## src/rtl/pico_pkg.sv

```systemverilog
// Shared PicoMIPS core types and widths.
package pico;
  localparam int A     = 10;
  localparam int W_IMM = 8;

  // RETURN sits at 2'h0, so the decoder must drive PC_INC for ordinary instructions.
  typedef enum logic [1:0] {PC_RET = 2'h0, PC_INC = 2'h1, PC_REL = 2'h2, PC_SUB = 2'h3} modePC;

  typedef enum logic [1:0] {S_RUN, S_WAIT, S_HALT} statePC;
endpackage

```

## src/rtl/pico_pc_unit_if.sv

```systemverilog
// Decoder <-> PC unit bundle: control requests in, fetch address and status out.
interface pico_pc_unit_if #(
  parameter int A     = pico::A,
  parameter int IW    = pico::W_IMM,
  parameter int DEPTH = 4
);
  import pico::*;
  localparam int DW = $clog2(DEPTH+1);

  modePC          mode;
  logic [IW-1:0]  imm;
  logic           halt_req;
  logic           wfi_req;
  logic           irq;
  logic [A-1:0]   pc;
  logic           stall;
  logic           halted;
  logic           stack_err;
  logic [DW-1:0]  depth;

  modport master (output mode, imm, halt_req, wfi_req, irq,
                  input  pc, stall, halted, stack_err, depth);
  modport slave  (input  mode, imm, halt_req, wfi_req, irq,
                  output pc, stall, halted, stack_err, depth);
endinterface

```

## src/rtl/pico_ret_stack.sv

```systemverilog
// Return-address stack; push on full and pop on empty are silently ignored here.
module pico_ret_stack #(
  parameter int A     = pico::A,
  parameter int DEPTH = 4,
  localparam int DW   = $clog2(DEPTH+1),
  localparam int AW   = (DEPTH > 1) ? $clog2(DEPTH) : 1
) (
  input  logic          clk,
  input  logic          rst,
  input  logic          push,
  input  logic          pop,
  input  logic [A-1:0]  din,
  output logic [A-1:0]  dout,
  output logic [DW-1:0] depth,
  output logic          full,
  output logic          empty
);
  logic [DEPTH-1:0][A-1:0] mem;
  logic [DW-1:0]           cnt;
  logic [DW-1:0]           top;

  assign top   = cnt - DW'(1);
  assign dout  = mem[top[AW-1:0]];
  assign depth = cnt;
  assign full  = (cnt == DW'(DEPTH));
  assign empty = (cnt == '0);

  always_ff @(posedge clk) begin
    if (rst) begin
      cnt <= '0;
    end else begin
      if (push && !full) begin
        mem[cnt[AW-1:0]] <= din;
        cnt              <= cnt + DW'(1);
      end else if (pop && !empty) begin
        cnt <= cnt - DW'(1);
      end
    end
  end

  always_ff @(posedge clk)
    if (!rst) assert (!(push && pop)) else $error("pico_ret_stack: push and pop together");
endmodule

```

## src/rtl/pico_pc_unit.sv

```systemverilog
// PC register, RUN/WAIT/HALT sequencing and sticky stack error flag.
module pico_pc_unit #(
  parameter int A     = pico::A,
  parameter int IW    = pico::W_IMM,
  parameter int DEPTH = 4
) (
  input  logic           clk,
  input  logic           rst,
  pico_pc_unit_if.slave  bus
);
  import pico::*;
  localparam int DW = $clog2(DEPTH+1);

  statePC        st_q, st_d;
  logic [A-1:0]  pc_q, pc_d;
  logic          err_q, err_d;
  logic          push, pop, full, empty;
  logic [A-1:0]  top;
  logic [A-1:0]  pc_inc;

  assign pc_inc = pc_q + A'(1);

  pico_ret_stack #(.A(A), .DEPTH(DEPTH)) u_stack (
    .clk(clk), .rst(rst), .push(push), .pop(pop), .din(pc_inc),
    .dout(top), .depth(bus.depth), .full(full), .empty(empty)
  );

  always_ff @(posedge clk) begin
    if (rst) begin
      st_q  <= S_RUN;
      pc_q  <= '0;
      err_q <= 1'b0;
    end else begin
      st_q  <= st_d;
      pc_q  <= pc_d;
      err_q <= err_d;
    end
  end

  always_comb begin
    st_d  = st_q;
    pc_d  = pc_q;
    err_d = err_q;
    push  = 1'b0;
    pop   = 1'b0;
    case (st_q)
      S_RUN: begin
        if (bus.halt_req)     st_d = S_HALT;
        else if (bus.wfi_req) st_d = S_WAIT;
        else begin
          case (bus.mode)
            PC_INC: pc_d = pc_inc;
            PC_REL: pc_d = pc_q + {{(A-IW){bus.imm[IW-1]}}, bus.imm};
            PC_SUB: begin
              push = 1'b1;
              pc_d = {{(A-IW){1'b0}}, bus.imm};
              if (full) err_d = 1'b1;
            end
            default: begin
              // Underflow falls through as a plain increment.
              if (empty) begin
                pc_d  = pc_inc;
                err_d = 1'b1;
              end else begin
                pop  = 1'b1;
                pc_d = top;
              end
            end
          endcase
        end
      end
      S_WAIT: begin
        if (bus.irq) begin
          st_d = S_RUN;
          pc_d = pc_inc;
        end
      end
      default: ;
    endcase
  end

  assign bus.pc        = pc_q;
  assign bus.stall     = (st_q != S_RUN);
  assign bus.halted    = (st_q == S_HALT);
  assign bus.stack_err = err_q;
endmodule

```

## src/flat_wrapper.sv

```systemverilog
// flat-port wrapper written by rule: the top's interface ports become plain ports
module pico_pc_unit_flat import pico::*;
#(
  parameter int A     = pico::A,
  parameter int IW    = pico::W_IMM,
  parameter int DEPTH = 4
)
  (clk, rst, bus_mode, bus_imm, bus_halt_req, bus_wfi_req, bus_irq, bus_pc, bus_stall, bus_halted, bus_stack_err, bus_depth);
  pico_pc_unit_if #(.A(A), .IW(IW), .DEPTH(DEPTH)) bus_i ();
  input  logic clk;
  input  logic rst;
  input wire logic [$bits(bus_i.mode)-1:0] bus_mode;
  input wire logic [$bits(bus_i.imm)-1:0] bus_imm;
  input wire logic [$bits(bus_i.halt_req)-1:0] bus_halt_req;
  input wire logic [$bits(bus_i.wfi_req)-1:0] bus_wfi_req;
  input wire logic [$bits(bus_i.irq)-1:0] bus_irq;
  output wire logic [$bits(bus_i.pc)-1:0] bus_pc;
  output wire logic [$bits(bus_i.stall)-1:0] bus_stall;
  output wire logic [$bits(bus_i.halted)-1:0] bus_halted;
  output wire logic [$bits(bus_i.stack_err)-1:0] bus_stack_err;
  output wire logic [$bits(bus_i.depth)-1:0] bus_depth;
  assign bus_i.mode = bus_mode;
  assign bus_i.imm = bus_imm;
  assign bus_i.halt_req = bus_halt_req;
  assign bus_i.wfi_req = bus_wfi_req;
  assign bus_i.irq = bus_irq;
  assign bus_pc = bus_i.pc;
  assign bus_stall = bus_i.stall;
  assign bus_halted = bus_i.halted;
  assign bus_stack_err = bus_i.stack_err;
  assign bus_depth = bus_i.depth;
  pico_pc_unit #(.A(A), .IW(IW), .DEPTH(DEPTH)) u_core (.clk(clk), .rst(rst), .bus(bus_i));
endmodule
```

## config.mk

```make
export PLATFORM = ihp-sg13g2
export DESIGN_NAME = pico_pc_unit_flat
export DESIGN_NICKNAME = d
export VERILOG_FILES = /design/src/rtl/pico_pkg.sv /design/src/rtl/pico_pc_unit_if.sv /design/src/rtl/pico_ret_stack.sv /design/src/rtl/pico_pc_unit.sv /design/src/flat_wrapper.sv
export SDC_FILE = /design/constraint.sdc
export NUM_CORES = 1
export LEC_CHECK = 0
export ABC_AREA = 1
export BUFFER_PORTS_ARGS = -buffer_cell sg13g2_buf_1
export CAP_MARGIN = 20
export CORE_AREA = 18 18 114 117
export CTS_BUF_LIST = sg13g2_buf_8
export CTS_CLUSTER_SIZE = 6
export DETAILED_ROUTE_END_ITERATION = 10
export DIE_AREA = 0 0 132 135
export PLACE_DENSITY = 0.95
export SLEW_MARGIN = 20
export SYNTH_ARGS = -nofsm -noshare
export SYNTH_HDL_FRONTEND = slang
export SYNTH_SLANG_ARGS = --single-unit
```

## constraint.sdc

```tcl
create_clock -name clk -period 5.02 [get_ports clk]
set_clock_uncertainty 0.2 [all_clocks]
set_input_delay 0.251 -clock clk [delete_from_list [all_inputs] [get_ports clk]]
set_output_delay 0.251 -clock clk [all_outputs]
set_load 0.05 [all_outputs]
```

==> impl_metrics.env, run 1 <==
export IMPL_final_layout_size_suffix_gt1_frac=0.0696
export IMPL_postSynthRegisterBits=56
export IMPL_maxCapViolCount=0
export IMPL_vias_in_the_first_global_route=2961
export IMPL_ys_top_cells_by_area="sg13g2_dfrbpq_1 47%, sg13g2_a21oi_1 9.8%, sg13g2_mux2_1 6.2%"
export IMPL_start_util=0.647
export IMPL_timing_hold_worst_path_depth=2
export IMPL_fin_crit_sh=0.404
export IMPL_setup_viol_count_final=0
export IMPL_final_setup_tns_ns=0
export IMPL_route_detailed_vias_per_inst=6.18
export IMPL_final_design_area_no_fill_mm2=0.00664
export IMPL_post_synthesis_cell_type_count=29
export IMPL_routed_vias=2927
export IMPL_slew_violations=0
export IMPL_reg2regPathDepth=11
export IMPL_cts_tree="built"
export IMPL_fanout_violations=0
export IMPL_route_detailed_drc=0
export IMPL_setup_repair_after_global_routing_missed_its_margin="no"
export IMPL_hold_class="input port to register"
export IMPL_globalRouteTotalUtil=0.0902
export IMPL_worst_setup_path_type="register to register"
export IMPL_die_area_mm2=0.0178
export IMPL_wl_um=11400
export IMPL_layout_commonest_cell="sg13g2_a21oi_1"
export IMPL_worst_hold_slack_ns=0.0604
export IMPL_period_needed_ns=2.03
export IMPL_port_buffers=30
export IMPL_number_of_standard_cells_in_the_final_layout_excluding_fillers=474
export IMPL_antenna_diode_count=0
export IMPL_first_pass_iters=4
export IMPL_critical_path_peak_fanout=8
export IMPL_grt_max_degree=9
export IMPL_clock_tree_buffer_depth=2
export IMPL_timing_critical_path_slowest_stage_cell="sg13g2_buf_1"
export IMPL_die_w_um=132
export IMPL_clk_pin_slew_worst_paths_ns=0.03
export IMPL_placedInstanceArea_mm2=0.00643
export IMPL_global_route_overflow_total=0
export IMPL_critical_path_required_ns=4.87
export IMPL_metal3_length_um=4750
export IMPL_cts_buffers=9
export IMPL_syn_instance_count=378
export IMPL_r2r_start="u_core.u_stack.depth[0]"
export IMPL_endpoint_kind="register"
export IMPL_mostFrequentLayoutCells="63 x sg13g2_a21oi_1, 56 x sg13g2_dfrbpq_1, 56 x sg13g2_tiehi"
export IMPL_floorplan_io_pins=31
export IMPL_grt_first_pass_wirelength_um=18100
export IMPL_clock_tree_htree_level_count=3
export IMPL_insertion_delay_ns=0.17
export IMPL_antenna_found_initial=0
export IMPL_synth_top_area_share=0.470
export IMPL_place_inst=465
export IMPL_wl_metal2_um=5800
export IMPL_timing_reg2reg_setup_slack_ns=2.99
export IMPL_p_per_area_mw_per_mm2=153
export IMPL_cts_sinks=56
export IMPL_synth_seq_area_share=0.470
export IMPL_cpPeakStageDelay_ns=0.24
export IMPL_syn_mean_instance_area_um2=15.5
export IMPL_tap_cell_count=0
export IMPL_rows=25
export IMPL_core_mm2=0.00903
export IMPL_result_of_the_run="finished, final reports clean"
export IMPL_timing_final_ws_setup_ns=2.99
export IMPL_gp_congestion=0.535
export IMPL_total_leakage_power_nw=183
export IMPL_netlist_area_mm2=0.00584
export IMPL_cts_root_buffer="sg13g2_buf_8"
export IMPL_die_height_um=135
export IMPL_start_kind="register"
export IMPL_metal4_routed_wirelength_um=819
export IMPL_detailed_place_hpwl_um=9110
export IMPL_setup_fix_buffers_added_after_clock_tree_synthesis=0
export IMPL_postCtsResizedCells=0
export IMPL_crit_reg2reg_capture="u_core.u_stack.mem[10]"
export IMPL_route_antenna_remaining_nets=0
export IMPL_worst_hold_path_endpoint="u_core.st_q[0]"
export IMPL_critPathMostFrequentCell="sg13g2_buf_1"
export IMPL_slew_limit_headroom=0.865
export IMPL_arrival_ns=1.88
export IMPL_dr_first_iter_drc_count=249
export IMPL_final_hold_violation_count=0
export IMPL_cp_cell_sequence="nor2_1 > buf_1 > a21oi_1 > inv_1 > nor3_1 > inv_1 > nor2b_1 > buf_1 > buf_1 > nor2_1 > a21oi_1"
export IMPL_net_count_of_the_finished_layout=491
export IMPL_yosys_warnings=1
export IMPL_area_growth_pct=13.7
export IMPL_worst_ir_drop_vdd_mv=1.51
export IMPL_cts_hold_buffers=0
export IMPL_preCtsSetupSlack_ns=3.05
export IMPL_routedWlPerCell_um=24.0
export IMPL_worst_slew_pin_slew_ns=0.340
export IMPL_worstHoldStart="bus_irq"
export IMPL_max_freq_ghz=0.494
export IMPL_yosysTopAreaCell="sg13g2_dfrbpq_1"
metrics by stage:
step | util | power, mW
after floorplan | - | 0.757
after global placement | 0.713 | 0.782
after detailed placement | 0.713 | 0.787
after CTS | 0.736 | 1.02
after global routing | 0.736 | 1.05
final | 0.736 | 1.02
logic make-up (layout without fill, tap and decap cells):
group           Yosys count  count (layout)  synth area share
compound gates          114             114             0.189
xor+xnor                 16              16            0.0398
buf+inv                  44              85            0.0525
flops                    56              56             0.470
mux                      20              20            0.0621
other cells               1              56           0.00124
simple gates            127             127             0.186
routing by layer:
layer   share of wire  up-vias  GRT usage
Metal4          0.072        0    0.00519
Metal1              -     1474          -
Metal3           0.42      129      0.134
Metal2           0.51     1324      0.236
Metal5              0        -          0
power breakdown:
part / total, mW / switching [mW] / internal, mW
combinational: 0.120 / 0.0829 / 0.0373
sequential: 0.664 / 0.0162 / 0.648
clock: 0.234 / 0.101 / 0.132
total: 1.02 / 0.201 / 0.817
cell usage after synthesis:
library cell / n
sg13g2_nor2_1: 39
sg13g2_dfrbpq_1: 56
sg13g2_nand2_2: 13
sg13g2_a21oi_2: 2
sg13g2_inv_2: 1
sg13g2_nor3_1: 5
sg13g2_buf_2: 2
sg13g2_a22oi_1: 18
sg13g2_mux2_1: 20
sg13g2_inv_1: 30
sg13g2_a21o_1: 3
sg13g2_xnor2_1: 9
sg13g2_nand3b_1: 2
sg13g2_nor2b_1: 4
sg13g2_and2_1: 1
sg13g2_xor2_1: 7
sg13g2_nand3_1: 15
sg13g2_nand2b_1: 3
sg13g2_buf_1: 10
sg13g2_tiehi: 1
sg13g2_a221oi_1: 3
sg13g2_o21ai_1: 25
sg13g2_a21oi_1: 63
sg13g2_and3_1: 1
sg13g2_buf_16: 1
sg13g2_nor3_2: 3
sg13g2_nand2_1: 36
sg13g2_nor2_2: 4
sg13g2_nand2b_2: 1
registers in the layout, indices dropped and copies added (netlist names):
name and cells:
u_core.st_q 2, u_core.u_stack.mem 40, u_core.bus.pc 10, u_core.bus.stack_err 1
u_core.u_stack.depth 3
worst max-delay path: cells and delay by family (launching register included):
kind | cells | cell delay, ns
compound gates | 2 | 0.16
buf+inv | 5 | 0.80
flops | 1 | 0.23
simple gates | 4 | 0.50
worst max path at each step:
stage | start | to | slack, ns | depth (start not counted)
3_5_place_dp | u_core.u_stack.depth[0] | u_core.u_stack.mem[18] | 3.05 | 11
5_1_grt | u_core.u_stack.depth[0] | u_core.u_stack.mem[10] | 2.82 | 11
4_1_cts | u_core.u_stack.depth[0] | u_core.u_stack.mem[18] | 3.02 | 11
3_3_place_gp | u_core.bus.pc[1] | u_core.bus.pc[9] | 3.19 | 13
2_1_floorplan | u_core.bus.pc[0] | u_core.bus.pc[9] | 3.20 | 14
6_report | u_core.u_stack.depth[0] | u_core.u_stack.mem[10] | 2.99 | 11
layout make-up:
type | instances | area (um2)
tie cells | 56 | 406
clock buffers | 9 | 212
flip-flops and latches | 56 | 2740
inverters | 31 | 171
multi-input cells | 277 | 2790
repair buffers | 45 | 327
fillers | 410 | 2380
Note: power is estimated with default switching activity, not from simulation.
==> run 2, diff against run 1 <==
--- a/config.mk
+++ b/config.mk
@@ -8,12 +8,12 @@
 export ABC_AREA = 1
 export BUFFER_PORTS_ARGS = -buffer_cell sg13g2_buf_1
 export CAP_MARGIN = 20
-export CORE_AREA = 18 18 114 117
+export CORE_AREA = 18 18 117 120
 export CTS_BUF_LIST = sg13g2_buf_8
 export CTS_CLUSTER_SIZE = 6
 export DETAILED_ROUTE_END_ITERATION = 10
-export DIE_AREA = 0 0 132 135
-export PLACE_DENSITY = 0.95
+export DIE_AREA = 0 0 135 138
+export PLACE_DENSITY = 0.93
 export SLEW_MARGIN = 20
 export SYNTH_ARGS = -nofsm -noshare
 export SYNTH_HDL_FRONTEND = slang
==> constraint.sdc (replaced) <==
create_clock -name clk -period 2 [get_ports clk]
set_clock_uncertainty 0.2 [all_clocks]
set_input_delay 0.1 -clock clk [delete_from_list [all_inputs] [get_ports clk]]
set_output_delay 0.1 -clock clk [all_outputs]
set_load 0.05 [all_outputs]
==> impl_metrics.env, run 2 (synthesis gave the netlist of run 1 again) <==
export IMPL_clock_tree_buffer_depth=2
export IMPL_worst_slew_pin_slew_ns=0.327
export IMPL_critPathMostFrequentCell="sg13g2_nand2_2"
export IMPL_arrival_ns=1.68
export IMPL_crit_start="u_core.bus.pc[1]"
export IMPL_die_area_mm2=0.0186
export IMPL_hold_class="input port to register"
export IMPL_core_mm2=0.00967
export IMPL_cp_depth=13
export IMPL_mostFrequentLayoutCells="63 x sg13g2_a21oi_1, 56 x sg13g2_dfrbpq_1, 56 x sg13g2_tiehi"
export IMPL_wl_um=11200
export IMPL_timing_reg2reg_setup_slack_ns=0.17
export IMPL_placedInstanceArea_mm2=0.00646
export IMPL_slew_violations=0
export IMPL_vias_in_the_first_global_route=2871
export IMPL_setup_fix_buffers_added_after_clock_tree_synthesis=0
export IMPL_cts_root_buffer="sg13g2_buf_8"
export IMPL_total_leakage_power_nw=218
export IMPL_global_route_overflow_total=0
export IMPL_fill_cells=462
export IMPL_dr_first_iter_drc_count=235
export IMPL_flip_flop_and_latch_area_mm2=0.00274
export IMPL_start_kind="register"
export IMPL_grt_first_pass_wirelength_um=18200
export IMPL_metal3_length_um=4590
export IMPL_timing_hold_worst_path_depth=4
export IMPL_first_pass_iters=4
export IMPL_port_buffers=30
export IMPL_fanout_violations=0
export IMPL_setup_viol_count_final=0
export IMPL_reg2regPathDepth=13
export IMPL_metal4_routed_wirelength_um=614
export IMPL_routedWlPerCell_um=23.4
export IMPL_setup_repair_after_global_routing_missed_its_margin="no"
export IMPL_critical_path_required_ns=1.85
export IMPL_finished_core_util=0.695
export IMPL_antenna_diode_count=0
export IMPL_worst_ir_drop_vdd_mv=3.15
export IMPL_fin_crit_sh=0.916
export IMPL_clock_tree_htree_level_count=3
export IMPL_critical_path_peak_fanout=6
export IMPL_number_of_standard_cells_in_the_final_layout_excluding_fillers=479
export IMPL_route_detailed_drc=0
export IMPL_route_antenna_remaining_nets=0
export IMPL_cts_buffers=9
export IMPL_wl_metal2_um=5990
export IMPL_start_util=0.604
export IMPL_place_inst=467
export IMPL_route_detailed_vias_per_inst=5.99
export IMPL_crit_reg2reg_capture="u_core.bus.pc[9]"
export IMPL_final_design_area_no_fill_mm2=0.00672
export IMPL_die_w_um=135
export IMPL_result_of_the_run="finished, final reports clean"
export IMPL_endpoint="u_core.bus.pc[9]"
export IMPL_cpPeakStageDelay_ns=0.25
export IMPL_floorplan_io_pins=31
export IMPL_p_per_area_mw_per_mm2=382
export IMPL_cts_tree="built"
export IMPL_gp_congestion=0.496
export IMPL_worstPathBufferInverterCount=1
export IMPL_worst_setup_path_type="register to register"
export IMPL_grt_max_degree=9
export IMPL_cts_sinks=56
export IMPL_antenna_found_initial=0
export IMPL_net_count_of_the_finished_layout=496
export IMPL_rows=26
export IMPL_final_layout_size_suffix_gt1_frac=0.0835
export IMPL_clk_pin_slew_worst_paths_ns=0.03
export IMPL_die_height_um=138
export IMPL_layout_commonest_cell="sg13g2_a21oi_1"
export IMPL_multiInputGateArea_mm2=0.00279
export IMPL_timing_critical_path_slowest_stage_cell="sg13g2_dfrbpq_1"
export IMPL_maxCapViolCount=0
export IMPL_insertion_delay_ns=0.18
export IMPL_cp_top_family="simple AND/OR/NAND/NOR gates"
export IMPL_final_hold_violation_count=0
export IMPL_detailed_place_hpwl_um=8850
export IMPL_slew_limit_headroom=0.869
export IMPL_period_needed_ns=1.83
export IMPL_final_setup_tns_ns=0
export IMPL_max_freq_ghz=0.546
export IMPL_cp_cell_sequence="nand2_2 > nor3_2 > nand2_2 > nor2_2 > inv_2 > nor3_2 > nand2_1 > xnor2_1 > nor2_1 > nor3_1 > nand2_1 > nand2_2 > a21oi_2"
export IMPL_endpoint_kind="register"
export IMPL_tap_cell_count=0
export IMPL_globalRouteTotalUtil=0.0857
export IMPL_largest_register_ff_count=40
export IMPL_r2r_start="u_core.bus.pc[1]"
export IMPL_area_growth_pct=15.0
export IMPL_routed_vias=2871
==> run 2: cell count changes in the layout (fill, tap and decap cells not counted) <==
| cell | before | now |
|---|---|---|
| sg13g2_buf_1 | 45 | 40 |
| sg13g2_dlygate4sd3_1 | 0 | 3 |
| sg13g2_buf_2 | 0 | 7 |
==> run 2: how the worst min path moves through the flow <==
stage / endpoint / start
2_1_floorplan: u_core.st_q[0] / bus_irq
3_3_place_gp: u_core.st_q[0] / bus_irq
3_5_place_dp: u_core.st_q[0] / bus_irq
4_1_cts: u_core.bus.stack_err / bus_wfi_req
5_1_grt: u_core.u_stack.mem[39] / rst
6_report: u_core.bus.pc[6] / bus_imm[6]
==> run 2: worst min-delay path, stage by stage <==
cell	delay (ns)
sg13g2_buf_1	0.07
sg13g2_a21oi_1	0.08
sg13g2_a21o_1	0.11
sg13g2_a21oi_1	0.05
==> run 2: layout make-up <==
| class | instances | area share |
|---|---|---|
| inverters | 31 | 0.0254 |
| tie cells | 56 | 0.0605 |
| clock buffers | 9 | 0.0316 |
| multi-input cells | 277 | 0.414 |
| flip-flops and latches | 56 | 0.408 |
| repair buffers | 50 | 0.0599 |
==> run 2: report_power, final <==
group	internal (mW)	total (mW)	switching [mW]
registers	1.63	1.67	0.0397
clock network	0.331	0.593	0.262
logic	0.0992	0.308	0.209
==> run 2: repair_timing <==
action                                  in CTS  in global routing
hold buffers                                 3                  0
endpoints found under the setup margin       0                  0
resized for setup                            0                  0
endpoints found under the hold margin        2                  0
==> run 2: routing by layer <==
metal / vias to the layer above / global-route usage / share of wire
Metal1: 1489 / - / -
Metal2: 1274 / 0.221 / 0.54
Metal3: 108 / 0.131 / 0.41
Metal4: 0 / 0 / 0.055
Metal5: - / 0 / 0
==> run 2: per-stage QoR <==
step / setup WS (ns) / hold WS, ns / power (mW)
6_report: 0.169 / 0.0642 / 2.57
2_1_floorplan: 0.176 / -0.0137 / 1.90
5_1_grt: 0.0401 / 0.0656 / 2.66
4_1_cts: 0.201 / 0.0434 / 2.57
3_3_place_gp: 0.285 / 0.0713 / 1.96
3_5_place_dp: 0.214 / 0.0888 / 1.98
==> run 3, diff against run 2 <==
--- a/config.mk
+++ b/config.mk
@@ -5,14 +5,13 @@
 export SDC_FILE = /design/constraint.sdc
 export NUM_CORES = 1
 export LEC_CHECK = 0
-export ABC_AREA = 1
 export BUFFER_PORTS_ARGS = -buffer_cell sg13g2_buf_1
 export CAP_MARGIN = 20
-export CORE_AREA = 18 18 117 120
+export CORE_AREA = 18 18 123 126
 export CTS_BUF_LIST = sg13g2_buf_8
 export CTS_CLUSTER_SIZE = 6
 export DETAILED_ROUTE_END_ITERATION = 10
-export DIE_AREA = 0 0 135 138
+export DIE_AREA = 0 0 141 144
 export PLACE_DENSITY = 0.93
 export SLEW_MARGIN = 20
 export SYNTH_ARGS = -nofsm -noshare
==> constraint.sdc (replaced) <==
create_clock -name clk -period 1.96 [get_ports clk]
set_clock_uncertainty 0.2 [all_clocks]
set_input_delay 0.098 -clock clk [delete_from_list [all_inputs] [get_ports clk]]
set_output_delay 0.098 -clock clk [all_outputs]
set_load 0.05 [all_outputs]
==> impl_metrics.env, run 3 <==
export IMPL_gp_congestion=0.449
export IMPL_finished_core_util=0.655
export IMPL_metal4_routed_wirelength_um=939
export IMPL_result_of_the_run="finished, final reports clean"
export IMPL_tap_cell_count=0
export IMPL_setup_repair_after_global_routing_missed_its_margin="no"
export IMPL_ys_top_cells_by_area="sg13g2_dfrbpq_1 41%, sg13g2_a21oi_1 7.3%, sg13g2_o21ai_1 6.7%"
export IMPL_routedWlPerCell_um=23.8
export IMPL_critical_path_required_ns=1.82
export IMPL_detailed_place_hpwl_um=9600
export IMPL_synth_seq_area_share=0.412
export IMPL_route_antenna_remaining_nets=0
export IMPL_worst_setup_path_type="register to register"
export IMPL_final_setup_tns_ns=0
export IMPL_final_design_area_no_fill_mm2=0.00725
export IMPL_max_freq_ghz=0.554
export IMPL_cts_sinks=56
export IMPL_cts_tree="built"
export IMPL_net_count_of_the_finished_layout=539
export IMPL_core_mm2=0.0111
export IMPL_power_report_internal_total_mw=2.09
export IMPL_grt_first_pass_wirelength_um=20200
export IMPL_reg2regPathDepth=7
export IMPL_global_route_overflow_total=0
export IMPL_power_share_clock=0.236
export IMPL_mostFrequentLayoutCells="64 x sg13g2_buf_1, 59 x sg13g2_nor2_1, 56 x sg13g2_dfrbpq_1, 56 x sg13g2_tiehi, 54 x sg13g2_a21oi_1"
export IMPL_die_w_um=141
export IMPL_post_synth_top_count_cell="sg13g2_nor2_1"
export IMPL_grt_max_degree=9
export IMPL_placedInstanceArea_mm2=0.00701
export IMPL_fanout_violations=0
export IMPL_final_hold_violation_count=0
export IMPL_timing_hold_worst_path_depth=4
export IMPL_p_switching_mw=0.509
export IMPL_area_growth_pct=8.76
export IMPL_p_per_area_mw_per_mm2=358
export IMPL_yosys_warnings=1
export IMPL_insertion_delay_ns=0.18
export IMPL_wl_um=12400
export IMPL_floorplan_io_pins=31
export IMPL_synth_top_area_share=0.412
export IMPL_cts_buffers=9
export IMPL_synth_flop_cell="sg13g2_dfrbpq_1"
export IMPL_port_buffers=30
export IMPL_period_needed_ns=1.81
export IMPL_globalRouteTotalUtil=0.0855
export IMPL_post_synth_top_cells="59 x sg13g2_nor2_1, 56 x sg13g2_dfrbpq_1, 54 x sg13g2_a21oi_1, 49 x sg13g2_o21ai_1, 33 x sg13g2_nand2_1"
export IMPL_antenna_diode_count=0
export IMPL_syn_instance_count=431
export IMPL_postSynthRegisterBits=56
export IMPL_largest_register_ff_count=40
export IMPL_power_switching_share=0.196
export IMPL_antenna_found_initial=0
export IMPL_critical_path_peak_fanout=8
export IMPL_route_detailed_vias_per_inst=6.48
export IMPL_syn_mean_instance_area_um2=15.5
export IMPL_die_area_mm2=0.0203
export IMPL_clock_tree_htree_level_count=3
export IMPL_maxCapViolCount=0
export IMPL_power_sequential_fraction=0.650
export IMPL_setup_viol_count_final=0
export IMPL_dr_first_iter_drc_count=412
export IMPL_wl_metal2_um=6700
export IMPL_netlist_area_mm2=0.00667
export IMPL_slew_violations=0
export IMPL_total_leakage_power_nw=279
export IMPL_start_util=0.602
export IMPL_layout_commonest_cell="sg13g2_buf_1"
export IMPL_endpoint_kind="register"
export IMPL_clk_pin_slew_worst_paths_ns=0.03
export IMPL_worst_hold_slack_ns=0.0438
export IMPL_cts_hold_buffers=2
export IMPL_metal3_length_um=4800
export IMPL_fin_crit_sh=0.922
export IMPL_hold_class="input port to register"
export IMPL_route_detailed_drc=0
export IMPL_rows=28
export IMPL_final_layout_size_suffix_gt1_frac=0.0345
export IMPL_die_height_um=144
export IMPL_worst_slew_pin_slew_ns=0.295
export IMPL_clock_tree_buffer_depth=2
export IMPL_routed_vias=3384
export IMPL_start_kind="register"
export IMPL_cts_root_buffer="sg13g2_buf_8"
export IMPL_comb_power_share=0.114
export IMPL_postCtsResizedCells=0
export IMPL_arrival_ns=1.67
export IMPL_yosysTopAreaCell="sg13g2_dfrbpq_1"
export IMPL_vias_in_the_first_global_route=3173
export IMPL_worst_ir_drop_vdd_mv=4.80
export IMPL_first_pass_iters=5
export IMPL_slew_limit_headroom=0.882
export IMPL_setup_fix_buffers_added_after_clock_tree_synthesis=0
export IMPL_post_synthesis_cell_type_count=36
[run 3: changes by cell type after synthesis, moves of 8 or more]
cell | before | now
sg13g2_o21ai_1 | 25 | 49
sg13g2_nor2_1 | 39 | 59
sg13g2_mux2_1 | 20 | 4
sg13g2_inv_1 | 30 | 15
sg13g2_nor3_1 | 5 | 16
sg13g2_mux4_1 | 0 | 10
sg13g2_nand2_2 | 13 | 3
sg13g2_a21oi_1 | 63 | 54
sg13g2_buf_1 | 10 | 18
sg13g2_buf_2 | 2 | 10
[run 3: area by class of cell]
| class | instances | area, um2 |
|---|---|---|
| sequential | 56 | 2740 |
| multi-input combinational | 318 | 3290 |
| clock buffer | 9 | 212 |
| inverter | 16 | 88.9 |
| timing repair buffer | 67 | 506 |
| fill | 519 | 3820 |
| tie | 56 | 406 |
[run 3: logic make-up after synthesis]
logic type      synth area share
simple gates               0.200
compound gates             0.182
flops                      0.412
buf+inv                   0.0934
xor+xnor                  0.0436
mux                       0.0681
other cells              0.00109
[run 3: final timing paths]
| check | start | to | slack [ns] |
|---|---|---|---|
| max | u_core.bus.pc[3] | u_core.bus.pc[9] | 0.15 |
| min | bus_irq | u_core.st_q[0] | 0.04 |
| max reg2reg | u_core.bus.pc[3] | u_core.bus.pc[9] | 0.15 |
| min reg2reg | u_core.u_stack.mem[11] | u_core.u_stack.mem[11] | 0.09 |
[run 3: critical path: stages, from the launching register on]
cell	delay [ns]
sg13g2_dfrbpq_1	0.27
sg13g2_and4_1	0.28
sg13g2_and4_1	0.27
sg13g2_and3_2	0.19
sg13g2_xnor2_1	0.25
sg13g2_a21oi_2	0.07
sg13g2_o21ai_1	0.10
sg13g2_o21ai_1	0.05
[run 3: power by group through the flow]
stage | registers (mW) | logic (mW) | clock network, mW
6_report | 1.69 | 0.296 | 0.614
5_1_grt | 1.69 | 0.327 | 0.658
4_1_cts | 1.69 | 0.291 | 0.620
3_5_place_dp | 1.70 | 0.285 | 0
3_3_place_gp | 1.70 | 0.276 | 0
2_1_floorplan | 1.71 | 0.226 | 0
[run 3: metal layers]
layer	share of wire	up-vias	track usage
Metal1	-	1678	-
Metal2	0.54	1533	0.236
Metal3	0.39	173	0.117
Metal4	0.076	0	0.00223
Metal5	0	-	0
[run 3: metrics by stage]
stage	worst slack [ns]	total power, mW	instances
finish	0.154	2.60	522
global route	0.0670	2.68	522
CTS	0.164	2.60	522
detailed placement	0.181	1.99	511
global placement	0.273	1.98	511
floorplan	0.137	1.94	486
